[config.mk]
export PLATFORM = ihp-sg13g2
export DESIGN_NAME = bicubic_tap_accumulator
export DESIGN_NICKNAME = d
export VERILOG_FILES = /design/src/rtl/bicubic_pkg.sv /design/src/rtl/bicubic_round_clamp.sv /design/src/rtl/bicubic_tap_accumulator.sv
export SDC_FILE = /design/constraint.sdc
export NUM_CORES = 1
export LEC_CHECK = 0
export ABC_CLOCK_PERIOD_IN_PS = 2840
export BUFFER_PORTS_ARGS = -buffer_cell sg13g2_buf_2
export CAP_MARGIN = 20
export CORE_UTILIZATION = 50
export CTS_CLUSTER_DIAMETER = 100
export DETAILED_ROUTE_END_ITERATION = 6
export PLACE_DENSITY = 0.68
export SLEW_MARGIN = 20
export SYNTH_ARGS = -nofsm -noshare
export SYNTH_HDL_FRONTEND = slang
export SYNTH_SLANG_ARGS = --single-unit
[constraint.sdc]
create_clock -name i_clk -period 2.84 [get_ports i_clk]
set_input_delay 0.284 -clock i_clk [delete_from_list [all_inputs] [get_ports i_clk]]
set_output_delay 0.284 -clock i_clk [all_outputs]
set_load 0.01 [all_outputs]
[src/rtl/bicubic_pkg.sv]
// Shared defaults and width helpers for the bicubic filter datapath
// (coefficient generator, multiplier and tap accumulator stages).
package bicubic_pkg;

  localparam int INPUT_WIDTH_DEF = 36;
  localparam int TAPS_DEF        = 4;
  localparam int FRAC_BITS_DEF   = 14;
  localparam int PIX_WIDTH_DEF   = 8;

  function automatic int clog2(input int v);
    int r;
    for (r = 0; (1 << r) < v; r++) begin
    end
    return r;
  endfunction

  // Accumulator width: product width plus headroom for TAPS additions.
  function automatic int acc_width(input int in_w, input int taps);
    return in_w + clog2(taps);
  endfunction

endpackage

[src/rtl/bicubic_round_clamp.sv]
// Pipeline stage 2: round-half-up, arithmetic shift and range handling.
// BICUBIC_ACC_SAT_EN selects clamping; otherwise the result wraps.
module bicubic_round_clamp #(
  parameter int ACC_W     = 38,
  parameter int FRAC_BITS = 14,
  parameter int PIX_WIDTH = 8
) (
  input  logic                    i_clk,
  input  logic                    i_reset_n,
  input  logic                    i_valid,
  input  logic signed [ACC_W-1:0] i_sum,
  output logic [PIX_WIDTH-1:0]    o_pixel,
  output logic                    o_valid,
  output logic                    o_sat
);

  // One extra bit so adding the rounding constant cannot overflow.
  localparam int RW = ACC_W + 1;
  localparam logic signed [RW-1:0] HALF = RW'(1) << (FRAC_BITS - 1);

  logic signed [RW-1:0]  biased, rnd;
  logic                  neg, over, oor;
  logic [PIX_WIDTH-1:0]  pix_d, pix_q;
  logic                  vld_d, vld_q, sat_d, sat_q;

  always_comb begin
    biased = {i_sum[ACC_W-1], i_sum} + HALF;
    rnd    = biased >>> FRAC_BITS;
    neg    = rnd[RW-1];
    over   = !neg && (rnd[RW-1:PIX_WIDTH] != '0);
    oor    = neg || over;
`ifdef BICUBIC_ACC_SAT_EN
    if (neg)       pix_d = '0;
    else if (over) pix_d = '1;
    else           pix_d = rnd[PIX_WIDTH-1:0];
`else
    pix_d = rnd[PIX_WIDTH-1:0];
`endif
    if (!i_valid) pix_d = pix_q;
    vld_d = i_valid;
    sat_d = i_valid && oor;
  end

  always_ff @(posedge i_clk or negedge i_reset_n) begin
    if (!i_reset_n) begin
      pix_q <= '0;
      vld_q <= 1'b0;
      sat_q <= 1'b0;
    end else begin
      pix_q <= pix_d;
      vld_q <= vld_d;
      sat_q <= sat_d;
    end
  end

  assign o_pixel = pix_q;
  assign o_valid = vld_q;
  assign o_sat   = sat_q;

endmodule

[src/rtl/bicubic_tap_accumulator.sv]
// Sums TAPS signed products per output pixel, then rounds/shifts to a pixel.
// Optional clamping via BICUBIC_ACC_SAT_EN (handled in bicubic_round_clamp).
module bicubic_tap_accumulator
  import bicubic_pkg::*;
#(
  parameter int INPUT_WIDTH = INPUT_WIDTH_DEF,
  parameter int TAPS        = TAPS_DEF,
  parameter int FRAC_BITS   = FRAC_BITS_DEF,
  parameter int PIX_WIDTH   = PIX_WIDTH_DEF
) (
  input  logic                          i_clk,
  input  logic                          i_reset_n,
  input  logic                          i_valid,
  input  logic signed [INPUT_WIDTH-1:0] i_data,
  input  logic                          i_first,
  output logic [PIX_WIDTH-1:0]          o_pixel,
  output logic                          o_valid,
  output logic                          o_sat,
  output logic                          o_drop
);

  localparam int ACC_W = acc_width(INPUT_WIDTH, TAPS);
  localparam int CNT_W = clog2(TAPS);
  localparam logic [CNT_W-1:0] LAST = CNT_W'(TAPS - 1);

  logic signed [ACC_W-1:0] ext;
  logic signed [ACC_W-1:0] acc_d, acc_q, sum_d, sum_q;
  logic [CNT_W-1:0]        cnt_d, cnt_q;
  logic                    sum_vld_d, sum_vld_q, drop_d, drop_q;

  always_comb begin
    ext       = {{(ACC_W-INPUT_WIDTH){i_data[INPUT_WIDTH-1]}}, i_data};
    acc_d     = acc_q;
    cnt_d     = cnt_q;
    sum_d     = sum_q;
    sum_vld_d = 1'b0;
    drop_d    = 1'b0;
    if (i_valid) begin
      if (cnt_q == '0 || i_first) begin
        // i_first mid-group restarts: the partial sum is thrown away.
        acc_d  = ext;
        cnt_d  = CNT_W'(1);
        drop_d = i_first && (cnt_q != '0);
      end else if (cnt_q == LAST) begin
        sum_d     = acc_q + ext;
        sum_vld_d = 1'b1;
        cnt_d     = '0;
      end else begin
        acc_d = acc_q + ext;
        cnt_d = cnt_q + CNT_W'(1);
      end
    end
  end

  always_ff @(posedge i_clk or negedge i_reset_n) begin
    if (!i_reset_n) begin
      acc_q     <= '0;
      cnt_q     <= '0;
      sum_q     <= '0;
      sum_vld_q <= 1'b0;
      drop_q    <= 1'b0;
    end else begin
      acc_q     <= acc_d;
      cnt_q     <= cnt_d;
      sum_q     <= sum_d;
      sum_vld_q <= sum_vld_d;
      drop_q    <= drop_d;
    end
  end

  bicubic_round_clamp #(
    .ACC_W     (ACC_W),
    .FRAC_BITS (FRAC_BITS),
    .PIX_WIDTH (PIX_WIDTH)
  ) u_round_clamp (
    .i_clk     (i_clk),
    .i_reset_n (i_reset_n),
    .i_valid   (sum_vld_q),
    .i_sum     (sum_q),
    .o_pixel   (o_pixel),
    .o_valid   (o_valid),
    .o_sat     (o_sat)
  );

  assign o_drop = drop_q;

endmodule

==> flow_metrics.tcl, run 1 <==
set metrics [dict create \
    crit_chain "o21ai_1 -> a221oi_1 -> nand4_1 -> a221oi_1 -> buf_1 -> a21o_1 -> and2_1 -> buf_1 -> a21oi_1 -> nor2_1 -> mux2_1 -> or3_1 -> nand3_1" \
    final_cell_area_um2 12710 \
    synth_area_leaders "dfrbpq_1, o21ai_1, a21oi_1" \
    crit_fanout 8 \
    r2r_cells 13 \
    period_share 0.8422 \
    max_cap_violations 0 \
    postCtsSetupBuffers 0 \
    crit_type "flop to flop" \
    core_area_um2 23370 \
    grt_start_max_net_pins 17 \
    dieWidth_um 190.2 \
    synth_comb_area_leader "simple AND/OR/NAND/NOR gates" \
    synth-simple-area-share 0.2642 \
    violations "max-fanout violations" \
    cellLeakagePower_nw 725.0 \
    synth_warnings 1 \
    fin_ws_ns 0.4482 \
    syn2layout_area_growth_pct 5.482 \
    period_minus_slack_ns 2.392 \
    initial_core_util 0.5155 \
    hold_buffers 0 \
    slowest_stage "dfrbpq_1" \
    synthXorXnorAreaFrac 0.07110 \
    fanout_violations 1 \
    synthCells 913 \
    synth.most_common_cell "o21ai_1" \
    ys_seq_area_frac 0.3132 \
    critical_path.max_stage_delay_ns 0.26 \
    grt_pass1_wl_mm 35.64 \
    min_from "i_data[6]" \
    relSlewSlack 0.8867 \
    synthDistinctLibCells 40 \
    n_fill_cell 1384 \
    grt_pass1_vias 6058 \
    ys_top_cells_by_count "o21ai_1, nand2_1, nor2_1, dfrbpq_1, a21oi_1" \
    portBuffers 50 \
    clock_path_buffers 2 \
    setup_viol 0 \
    cts_made_buffers 17 \
    taps 0 \
    slew_viol_final 0 \
    hold_depth 2 \
    cts_root_buf "buf_8" \
    r2r_end "acc_q[24]" \
    grt_usage 0.08258 \
    die_h_um 190.2 \
    cp-end-kind "flop" \
    antenna_left 0 \
    synth.mux.area_fraction 0.03510 \
    peakVddDrop_uv 5285 \
    final_nets 989 \
    antenna_found_initial 0 \
    min_to "acc_q[6]" \
    tns_ns 0 \
    drt-metal2-wl_mm 11.45 \
    status "finished, violations left" \
    clkLatencyLatePin_ns 0.30 \
    cts_tree "built" \
    cts_resized 0 \
    overflow 0 \
    hold_ws_ns 0.1843 \
    num_rows 40 \
    synth_flop_cell "dfrbpq_1" \
    grt_setup_unrepaired "no" \
    seq_area_um2 3772 \
    tightest_slew_ns 0.2841 \
    power_density_nw_per_um2 465.7 \
    dr.pass1.iters 5 \
    clkTransAtPathRegs_ns 0.03 \
    ys_ff_latch 77 \
    dr_total_vias 6069 \
    fin_skew_ns 0.01138 \
    yosysTopAreaCell "dfrbpq_1" \
    dieArea_um2 36180 \
    n_antenna_cell 0 \
    synth_top_area_frac 0.3132 \
    hold_viol 0 \
    netlist_area_um2 12050 \
    min_path_type "input pin to flop" \
    worstPathRequired_ns 3.01 \
    wl_per_cell_um 22.88 \
    cp.arrival_ns 2.57 \
    ff2ff_setup_slack_ns 0.45 \
    hpwlAfterDp_mm 16.54 \
    dp_slack_ns 0.3328 \
    globalplace.congestion 0.4793 \
    drt_iter0_drc 313 \
    drcViolationCount 0 \
    start_kind "flop" \
    drive_gt1_frac 0.09158 \
    placed_area_um2 11940 \
    route.metal3.wl_mm 9.829 \
    via_per_inst 6.388 \
    htreeDepth 4 \
    drt-total-wl_mm 21.74 \
    fmax_ghz 0.4181 \
    cts.sinks 77 \
    synth_compound_area_frac 0.2068 \
    synth_fp_nets 953 \
    wl_metal4_um 465 \
    syn_area_per_cell_um2 13.19 \
    multi_input_area_um2 6953 \
    num_io_pins 51 \
    reg2reg_from "acc_q[4]" \
]
layout make-up:
class	count	area share
clock buffers	17	0.05897
clock inverters	3	0.001285
inverters	49	0.02128
multi-input cells	687	0.5472
flip-flops and latches	77	0.2969
repair buffers	117	0.07440
stage by stage:
stage,instances,utilization,power [mW]
5_1_grt,950,0.5437,6.326
3_5_place_dp,930,0.5109,4.689
3_3_place_gp,930,0.5109,4.659
2_1_floorplan,913,-,4.372
4_1_cts,950,0.5437,5.940
6_report,950,0.5437,5.917
critical path, delay by kind of cell (launching register included):
kind	cells	cell delay [ns]
simple gates	5	0.69
compound gates	5	0.75
flops	1	0.26
buf+inv	2	0.38
mux	1	0.20
how the worst max path moves through the flow:
| stage | from | to | slack, ns | cells after the start |
|---|---|---|---|---|
| after floorplan | i_data[16] | acc_q[37] | 0.71 | 15 |
| after global placement | i_data[4] | acc_q[36] | 0.39 | 14 |
| after detailed placement | i_data[4] | acc_q[36] | 0.33 | 14 |
| after CTS | acc_q[4] | acc_q[36] | 0.43 | 13 |
| after global routing | acc_q[4] | acc_q[36] | 0.21 | 13 |
| final | acc_q[4] | acc_q[24] | 0.45 | 13 |
flip-flops by register name (all words and copies together) (netlist names):
register               count
o_drop                     1
sum_vld_q                  1
cnt_q                      2
u_round_clamp.o_valid      1
sum_q                     25
acc_q                     38
u_round_clamp.o_pixel      8
u_round_clamp.o_sat        1
report_power, final:
part	switching, mW	internal, mW
clock network	0.375	0.846
logic	1.28	1.01
registers	0.305	2.11
total	1.96	3.96
metal layers:
metal / track usage / share of wire / vias to the layer above
Metal5: 0 / 0 / -
Metal4: 0.0007391 / 0.021 / 0
Metal3: 0.1348 / 0.45 / 101
Metal2: 0.2018 / 0.53 / 2705
Metal1: - / - / 3263
cell usage in the layout, fill, tap and decap left out, types with 21 or more instances in the layout:
cell type and n:
inv_1 50, o21ai_1 95, dfrbpq_1 77, a21o_1 28
xnor2_1 38, buf_1 64, buf_2 53, nand3_1 42
nor3_1 37, nand2_1 89, nor2_1 82, xor2_1 21
a221oi_1 31, a21oi_1 74
logic make-up (layout without fill, tap and decap cells):
group	Yosys count	after routing
DFF	77	77
xor gates and xnor gates	59	59
AOI/OAI and AO/OA	241	241
muxes	23	23
buffers and inverters	149	186
and+or+nand+nor	364	364
Note: power is estimated with default switching activity, not from simulation.
==> run 2: changes to the inputs <==
--- a/config.mk
+++ b/config.mk
@@ -5,13 +5,14 @@
 export SDC_FILE = /design/constraint.sdc
 export NUM_CORES = 1
 export LEC_CHECK = 0
-export ABC_CLOCK_PERIOD_IN_PS = 2840
+export ABC_AREA = 1
+export ABC_CLOCK_PERIOD_IN_PS = 2190
 export BUFFER_PORTS_ARGS = -buffer_cell sg13g2_buf_2
 export CAP_MARGIN = 20
 export CORE_UTILIZATION = 50
 export CTS_CLUSTER_DIAMETER = 100
 export DETAILED_ROUTE_END_ITERATION = 6
-export PLACE_DENSITY = 0.68
+export PLACE_DENSITY = 0.73
 export SLEW_MARGIN = 20
 export SYNTH_ARGS = -nofsm -noshare
 export SYNTH_HDL_FRONTEND = slang
==> constraint.sdc (replaced) <==
create_clock -name i_clk -period 2.19 [get_ports i_clk]
set_input_delay 0.219 -clock i_clk [delete_from_list [all_inputs] [get_ports i_clk]]
set_output_delay 0.219 -clock i_clk [all_outputs]
set_load 0.01 [all_outputs]
==> flow_metrics.tcl, run 2 <==
set metrics [dict create \
    critical_path.max_stage_delay_ns 0.19 \
    cp.arrival_ns 2.80 \
    dr.pass1.iters 4 \
    wl_per_cell_um 20.15 \
    initial_core_util 0.5176 \
    ff2ff_setup_slack_ns -0.41 \
    taps 0 \
    min_to "o_drop" \
    switching_share 0.3071 \
    total_power_mw 5.826 \
    final_cell_area_um2 11560 \
    n_antenna_cell 0 \
    largest_reg_flops 38 \
    cts_tree "built" \
    clkLatencyLatePin_ns 0.33 \
    dieWidth_um 171.4 \
    grt_pass1_vias 5546 \
    final_nets 1012 \
    yosysTopAreaCell "dfrbpq_1" \
    cpMostUsedCell "nand2_2" \
    status "finished, violations left" \
    clock_path_buffers 2 \
    cts_root_buf "buf_4" \
    slew_viol_final 0 \
    grt_setup_unrepaired "yes" \
    drt_iter0_drc 284 \
    internal-power_mw 4.036 \
    ys_top_cells_by_count "inv_1, nand2_1, a21oi_1, nor2_1, o21ai_1" \
    worstPathRequired_ns 2.39 \
    fin_skew_ns 0.007734 \
    dr_total_vias 5533 \
    clkPwrFrac 0.161 \
    fin_ws_ns -0.4108 \
    antenna_found_initial 0 \
    cp-end-kind "flop" \
    tightest_slew_ns 0.2412 \
    ys_seq_area_frac 0.4055 \
    drive_gt1_frac 0.1799 \
    min_from "i_valid" \
    hpwlAfterDp_mm 13.82 \
    syn2layout_area_growth_pct 24.22 \
    cts_made_buffers 17 \
    reg2reg_from "acc_q[0]" \
    clkTransAtPathRegs_ns 0.03 \
    synth_warnings 1 \
    route.metal3.wl_mm 7.981 \
    synth_fp_nets 781 \
    period_share 1.188 \
    fanout_violations 1 \
    placed_cells 852 \
    portBuffers 50 \
    synth_area_leaders "dfrbpq_1, nand2_1, a21oi_1" \
    synth_top_area_frac 0.4055 \
    syn_area_per_cell_um2 12.55 \
    netlist_area_um2 9302 \
    hold_buffers 0 \
    fmax_ghz 0.3845 \
    overflow 0 \
    relSlewSlack 0.9038 \
    placed_area_um2 10180 \
    comb_power_share 0.365 \
    path_delay_family "simple AND/OR/NAND/NOR gates" \
    period_minus_slack_ns 2.601 \
    r2r_cells 31 \
    drcViolationCount 0 \
    die_h_um 171.4 \
    synth_flop_cell "dfrbpq_1" \
    num_io_pins 51 \
    synthDistinctLibCells 28 \
    violations "max-fanout violations, negative setup slack" \
    drt-metal2-wl_mm 10.23 \
    n_fill_cell 927 \
    crit_buf_inv 1 \
    cts.sinks 77 \
    grt_pass1_wl_mm 32.50 \
    core_area_um2 17970 \
    hold_viol 0 \
    globalplace.congestion 0.4616 \
    p_switching_mw 1.789 \
    grt_start_max_net_pins 17 \
    ys_ff_latch 77 \
    hold_depth 3 \
    power_density_nw_per_um2 504.2 \
    mostFrequentLayoutCells "buf_1, inv_1, nand2_1" \
    htreeDepth 4 \
    crit_type "flop to flop" \
    r2r_end "acc_q[35]" \
    cellLeakagePower_nw 470.6 \
    drt-total-wl_mm 19.61 \
    slowest_stage "dfrbpq_2" \
    synthCells 741 \
    final_common_cell "buf_1" \
    regMostFlops "acc_q" \
    crit_fanout 3 \
    num_rows 35 \
    via_per_inst 5.687 \
    peakVddDrop_uv 7029 \
    synth.most_common_cell "inv_1" \
    wl_metal4_mm 1.367 \
    start_kind "flop" \
    grt_usage 0.09481 \
    tns_ns -10.67 \
    stdcell_count 973 \
    hold_ws_ns 0.07606 \
    antenna_left 0 \
    setup_viol 40 \
    seqPwrFrac 0.474 \
    max_cap_violations 0 \
    dieArea_um2 29380 \
    min_path_type "input pin to flop" \
]
[run 2: changes by cell type after synthesis, moves of 25 or more]
cell,delta
nor3_1,-35
nand2_2,+42
a21o_1,-25
buf_1,-52
inv_1,+70
a221oi_1,-30
[run 2: kinds of logic after synthesis]
group / share of synthesized area
xor gates and xnor gates: 0.04681
DFF: 0.4055
muxes: 0.001950
AOI/OAI and AO/OA: 0.1748
and+or+nand+nor: 0.2824
buffers and inverters: 0.08855
[run 2: worst max path at each step]
stage / startpoint / slack (ns) / endpoint / cells after the start
after floorplan: i_data[0] / -0.001 / sum_q[34] / 31
after global placement: i_data[1] / -0.23 / sum_q[36] / 31
after detailed placement: i_data[0] / -0.32 / acc_q[35] / 31
after CTS: acc_q[0] / -0.22 / sum_q[34] / 31
after global routing: acc_q[0] / -0.65 / acc_q[37] / 31
final: acc_q[0] / -0.41 / acc_q[35] / 31
[run 2: metal layers]
layer / vias to the layer above / GRT usage / part of all wire
Metal2: 2422 / 0.2388 / 0.52
Metal5: - / 0 / 0.0012
Metal3: 227 / 0.1408 / 0.41
Metal4: 5 / 0.01134 / 0.070
Metal1: 2879 / - / -
[run 2: power groups by stage]
| stage | Sequential, mW | Clock (mW) | Combinational (mW) |
|---|---|---|---|
| global route | 2.81 | 1.01 | 2.39 |
| floorplan | 2.72 | 0 | 1.16 |
| global placement | 2.75 | 0 | 1.60 |
| CTS | 2.76 | 0.952 | 1.94 |
| detailed placement | 2.77 | 0 | 1.65 |
| finish | 2.76 | 0.935 | 2.13 |
[run 2: worst min-delay path, cell delays in order]
cell and delay (ns):
buf_2 0.07, nand2_1 0.05, a21oi_1 0.03
[run 2: timing repair]
item	CTS	global route
endpoints found under the hold margin	0	0
pin swaps	13	12
setup endpoints to repair	32	53
gates cloned	0	0
resized for setup	13	47
setup buffers	114	41
[run 2: area by class of cell]
cell class              count  area [um2]  area share
flip-flops and latches     77        3776      0.3267
repair buffers            235        1882      0.1628
clock inverters             3       16.33    0.001413
multi-input cells         524        4854      0.4200
inverters                 117       636.9     0.05511
clock buffers              17       391.9     0.03391
[run 2: metrics by stage]
step | utilization | setup slack [ns]
global route | 0.6430 | -0.6509
detailed placement | 0.5666 | -0.3211
floorplan | - | -0.001048
finish | 0.6430 | -0.4108
CTS | 0.6377 | -0.2247
global placement | 0.5666 | -0.2290
==> run 3: changes to the inputs <==
--- a/config.mk
+++ b/config.mk
@@ -9,6 +9,7 @@
 export ABC_CLOCK_PERIOD_IN_PS = 2190
 export BUFFER_PORTS_ARGS = -buffer_cell sg13g2_buf_2
 export CAP_MARGIN = 20
+export CORE_ASPECT_RATIO = 1.2
 export CORE_UTILIZATION = 50
 export CTS_CLUSTER_DIAMETER = 100
 export DETAILED_ROUTE_END_ITERATION = 6
==> flow_metrics.tcl, run 3 (synthesis results as in run 2) <==
set metrics [dict create \
    status "finished, violations left" \
    violations "max-fanout violations, negative setup slack" \
    peakVddDrop_uv 8626 \
    clkLatencyLatePin_ns 0.29 \
    slowest_stage "dfrbpq_2" \
    ff2ff_setup_slack_ns -0.47 \
    portBuffers 50 \
    fmax_ghz 0.3762 \
    hold_ws_ns 0.1103 \
    cts_tree "built" \
    grt_pass1_wl_mm 31.28 \
    fin_skew_ns 0.009251 \
    cellLeakagePower_nw 485.7 \
    largest_reg_flops 38 \
    multi_input_area_um2 4801 \
    globalplace.congestion 0.4698 \
    min_path_type "input pin to flop" \
    antenna_left 0 \
    slew_viol_final 0 \
    drt-total-wl_mm 19.14 \
    min_from "i_first" \
    grt_pass1_vias 5249 \
    fin_ws_ns -0.4678 \
    num_rows 39 \
    grt_usage 0.09086 \
    dp_slack_ns -0.3043 \
    n_antenna_cell 0 \
    drt-metal2-wl_mm 10.53 \
    htreeDepth 4 \
    initial_core_util 0.5095 \
    cts_made_buffers 17 \
    reg2reg_from "acc_q[1]" \
    period_minus_slack_ns 2.658 \
    critical_path.max_stage_delay_ns 0.21 \
    cpMostUsedCell "nand2_2" \
    via_per_inst 5.810 \
    cp-end-kind "flop" \
    dr.pass1.iters 4 \
    core_area_um2 18260 \
    relSlewSlack 0.8291 \
    cts_root_buf "buf_8" \
    final_cell_area_um2 11570 \
    syn2layout_area_growth_pct 24.32 \
    grt_setup_unrepaired "yes" \
    r2r_end "acc_q[35]" \
    cts.sinks 77 \
    wl_per_cell_um 20.43 \
    cp.arrival_ns 2.82 \
    tightest_slew_ns 0.4284 \
    worstPathRequired_ns 2.35 \
    antenna_found_initial 0 \
    total_power_mw 6.299 \
    r2r_cells 32 \
    route.metal3.wl_mm 7.393 \
    final_nets 976 \
    hold_buffers 0 \
    overflow 0 \
    power_density_nw_per_um2 544.6 \
    tns_ns -11.14 \
    hold_viol 0 \
    wl_metal4_mm 1.218 \
    clkTransAtPathRegs_ns 0.03 \
    min_to "o_drop" \
    period_share 1.214 \
    dr_total_vias 5444 \
    hold_depth 3 \
    final_common_cell "buf_1" \
    hpwlAfterDp_mm 14.15 \
    drcViolationCount 0 \
    regMostFlops "acc_q" \
    dieWidth_um 159.5 \
    fanout_violations 1 \
    die_h_um 184.4 \
    drive_gt1_frac 0.1644 \
    grt_start_max_net_pins 17 \
    n_fill_cell 985 \
    dieArea_um2 29420 \
    clock_path_buffers 2 \
    seq_area_um2 3776 \
    drt_iter0_drc 314 \
    crit_fanout 3 \
    taps 0 \
    crit_type "flop to flop" \
    num_io_pins 51 \
    start_kind "flop" \
    max_cap_violations 0 \
    placed_area_um2 10250 \
    mostFrequentLayoutCells "buf_1, inv_1, nand2_1" \
    setup_viol 41 \
]
run 3: cell types whose count changed in the layout (fill, tap and decap cells not counted), sizes merged:
| cell | previous run | this run |
|---|---|---|
| buf | 252 | 216 |
run 3: per-stage QoR:
step | std cells | util
after global placement | 862 | 0.5615
after floorplan | 741 | -
after global routing | 937 | 0.6335
final | 937 | 0.6335
after CTS | 951 | 0.6335
after detailed placement | 862 | 0.5615
run 3: worst max path at each step:
| stage | start | end | slack (ns) | cells past startpoint |
|---|---|---|---|---|
| floorplan | i_data[0] | sum_q[34] | -0.001 | 31 |
| global placement | i_data[1] | acc_q[36] | -0.22 | 31 |
| detailed placement | i_data[1] | acc_q[35] | -0.30 | 31 |
| CTS | acc_q[0] | acc_q[35] | -0.24 | 31 |
| global route | acc_q[1] | acc_q[27] | -0.70 | 33 |
| finish | acc_q[1] | acc_q[35] | -0.47 | 32 |
run 3: report_power, final:
part	switching [mW]	internal, mW	total, mW
Combinational	1.14	0.853	1.99
Sequential	0.204	2.54	2.75
Clock	0.460	1.10	1.56
Total	1.81	4.49	6.30
run 3: layout make-up:
class,count,share of cell area
Sequential cell,77,0.3265
Clock buffer,17,0.06479
Inverter,117,0.05507
Multi-Input combinational cell,524,0.4151
Timing Repair Buffer,199,0.1371
Clock inverter,3,0.001412
run 3: worst max-delay path: cells and delay by family, from the launching register on:
kind,cells,cell delay (ns)
and+or+nand+nor,28,1.92
DFF,1,0.21
buffers and inverters,2,0.18
AOI/OAI and AO/OA,2,0.22
run 3: metal layers:
layer / GRT usage / share of wire
Metal5: 0 / 0
Metal4: 0.005625 / 0.064
Metal3: 0.1223 / 0.39
Metal2: 0.2536 / 0.55
run 3: repair_timing:
action,in CTS,in global routing
endpoints found under the setup margin,32,50
pin swaps,14,15
hold endpoints to repair,0,0
setup buffers,70,22
gates resized for setup,13,29
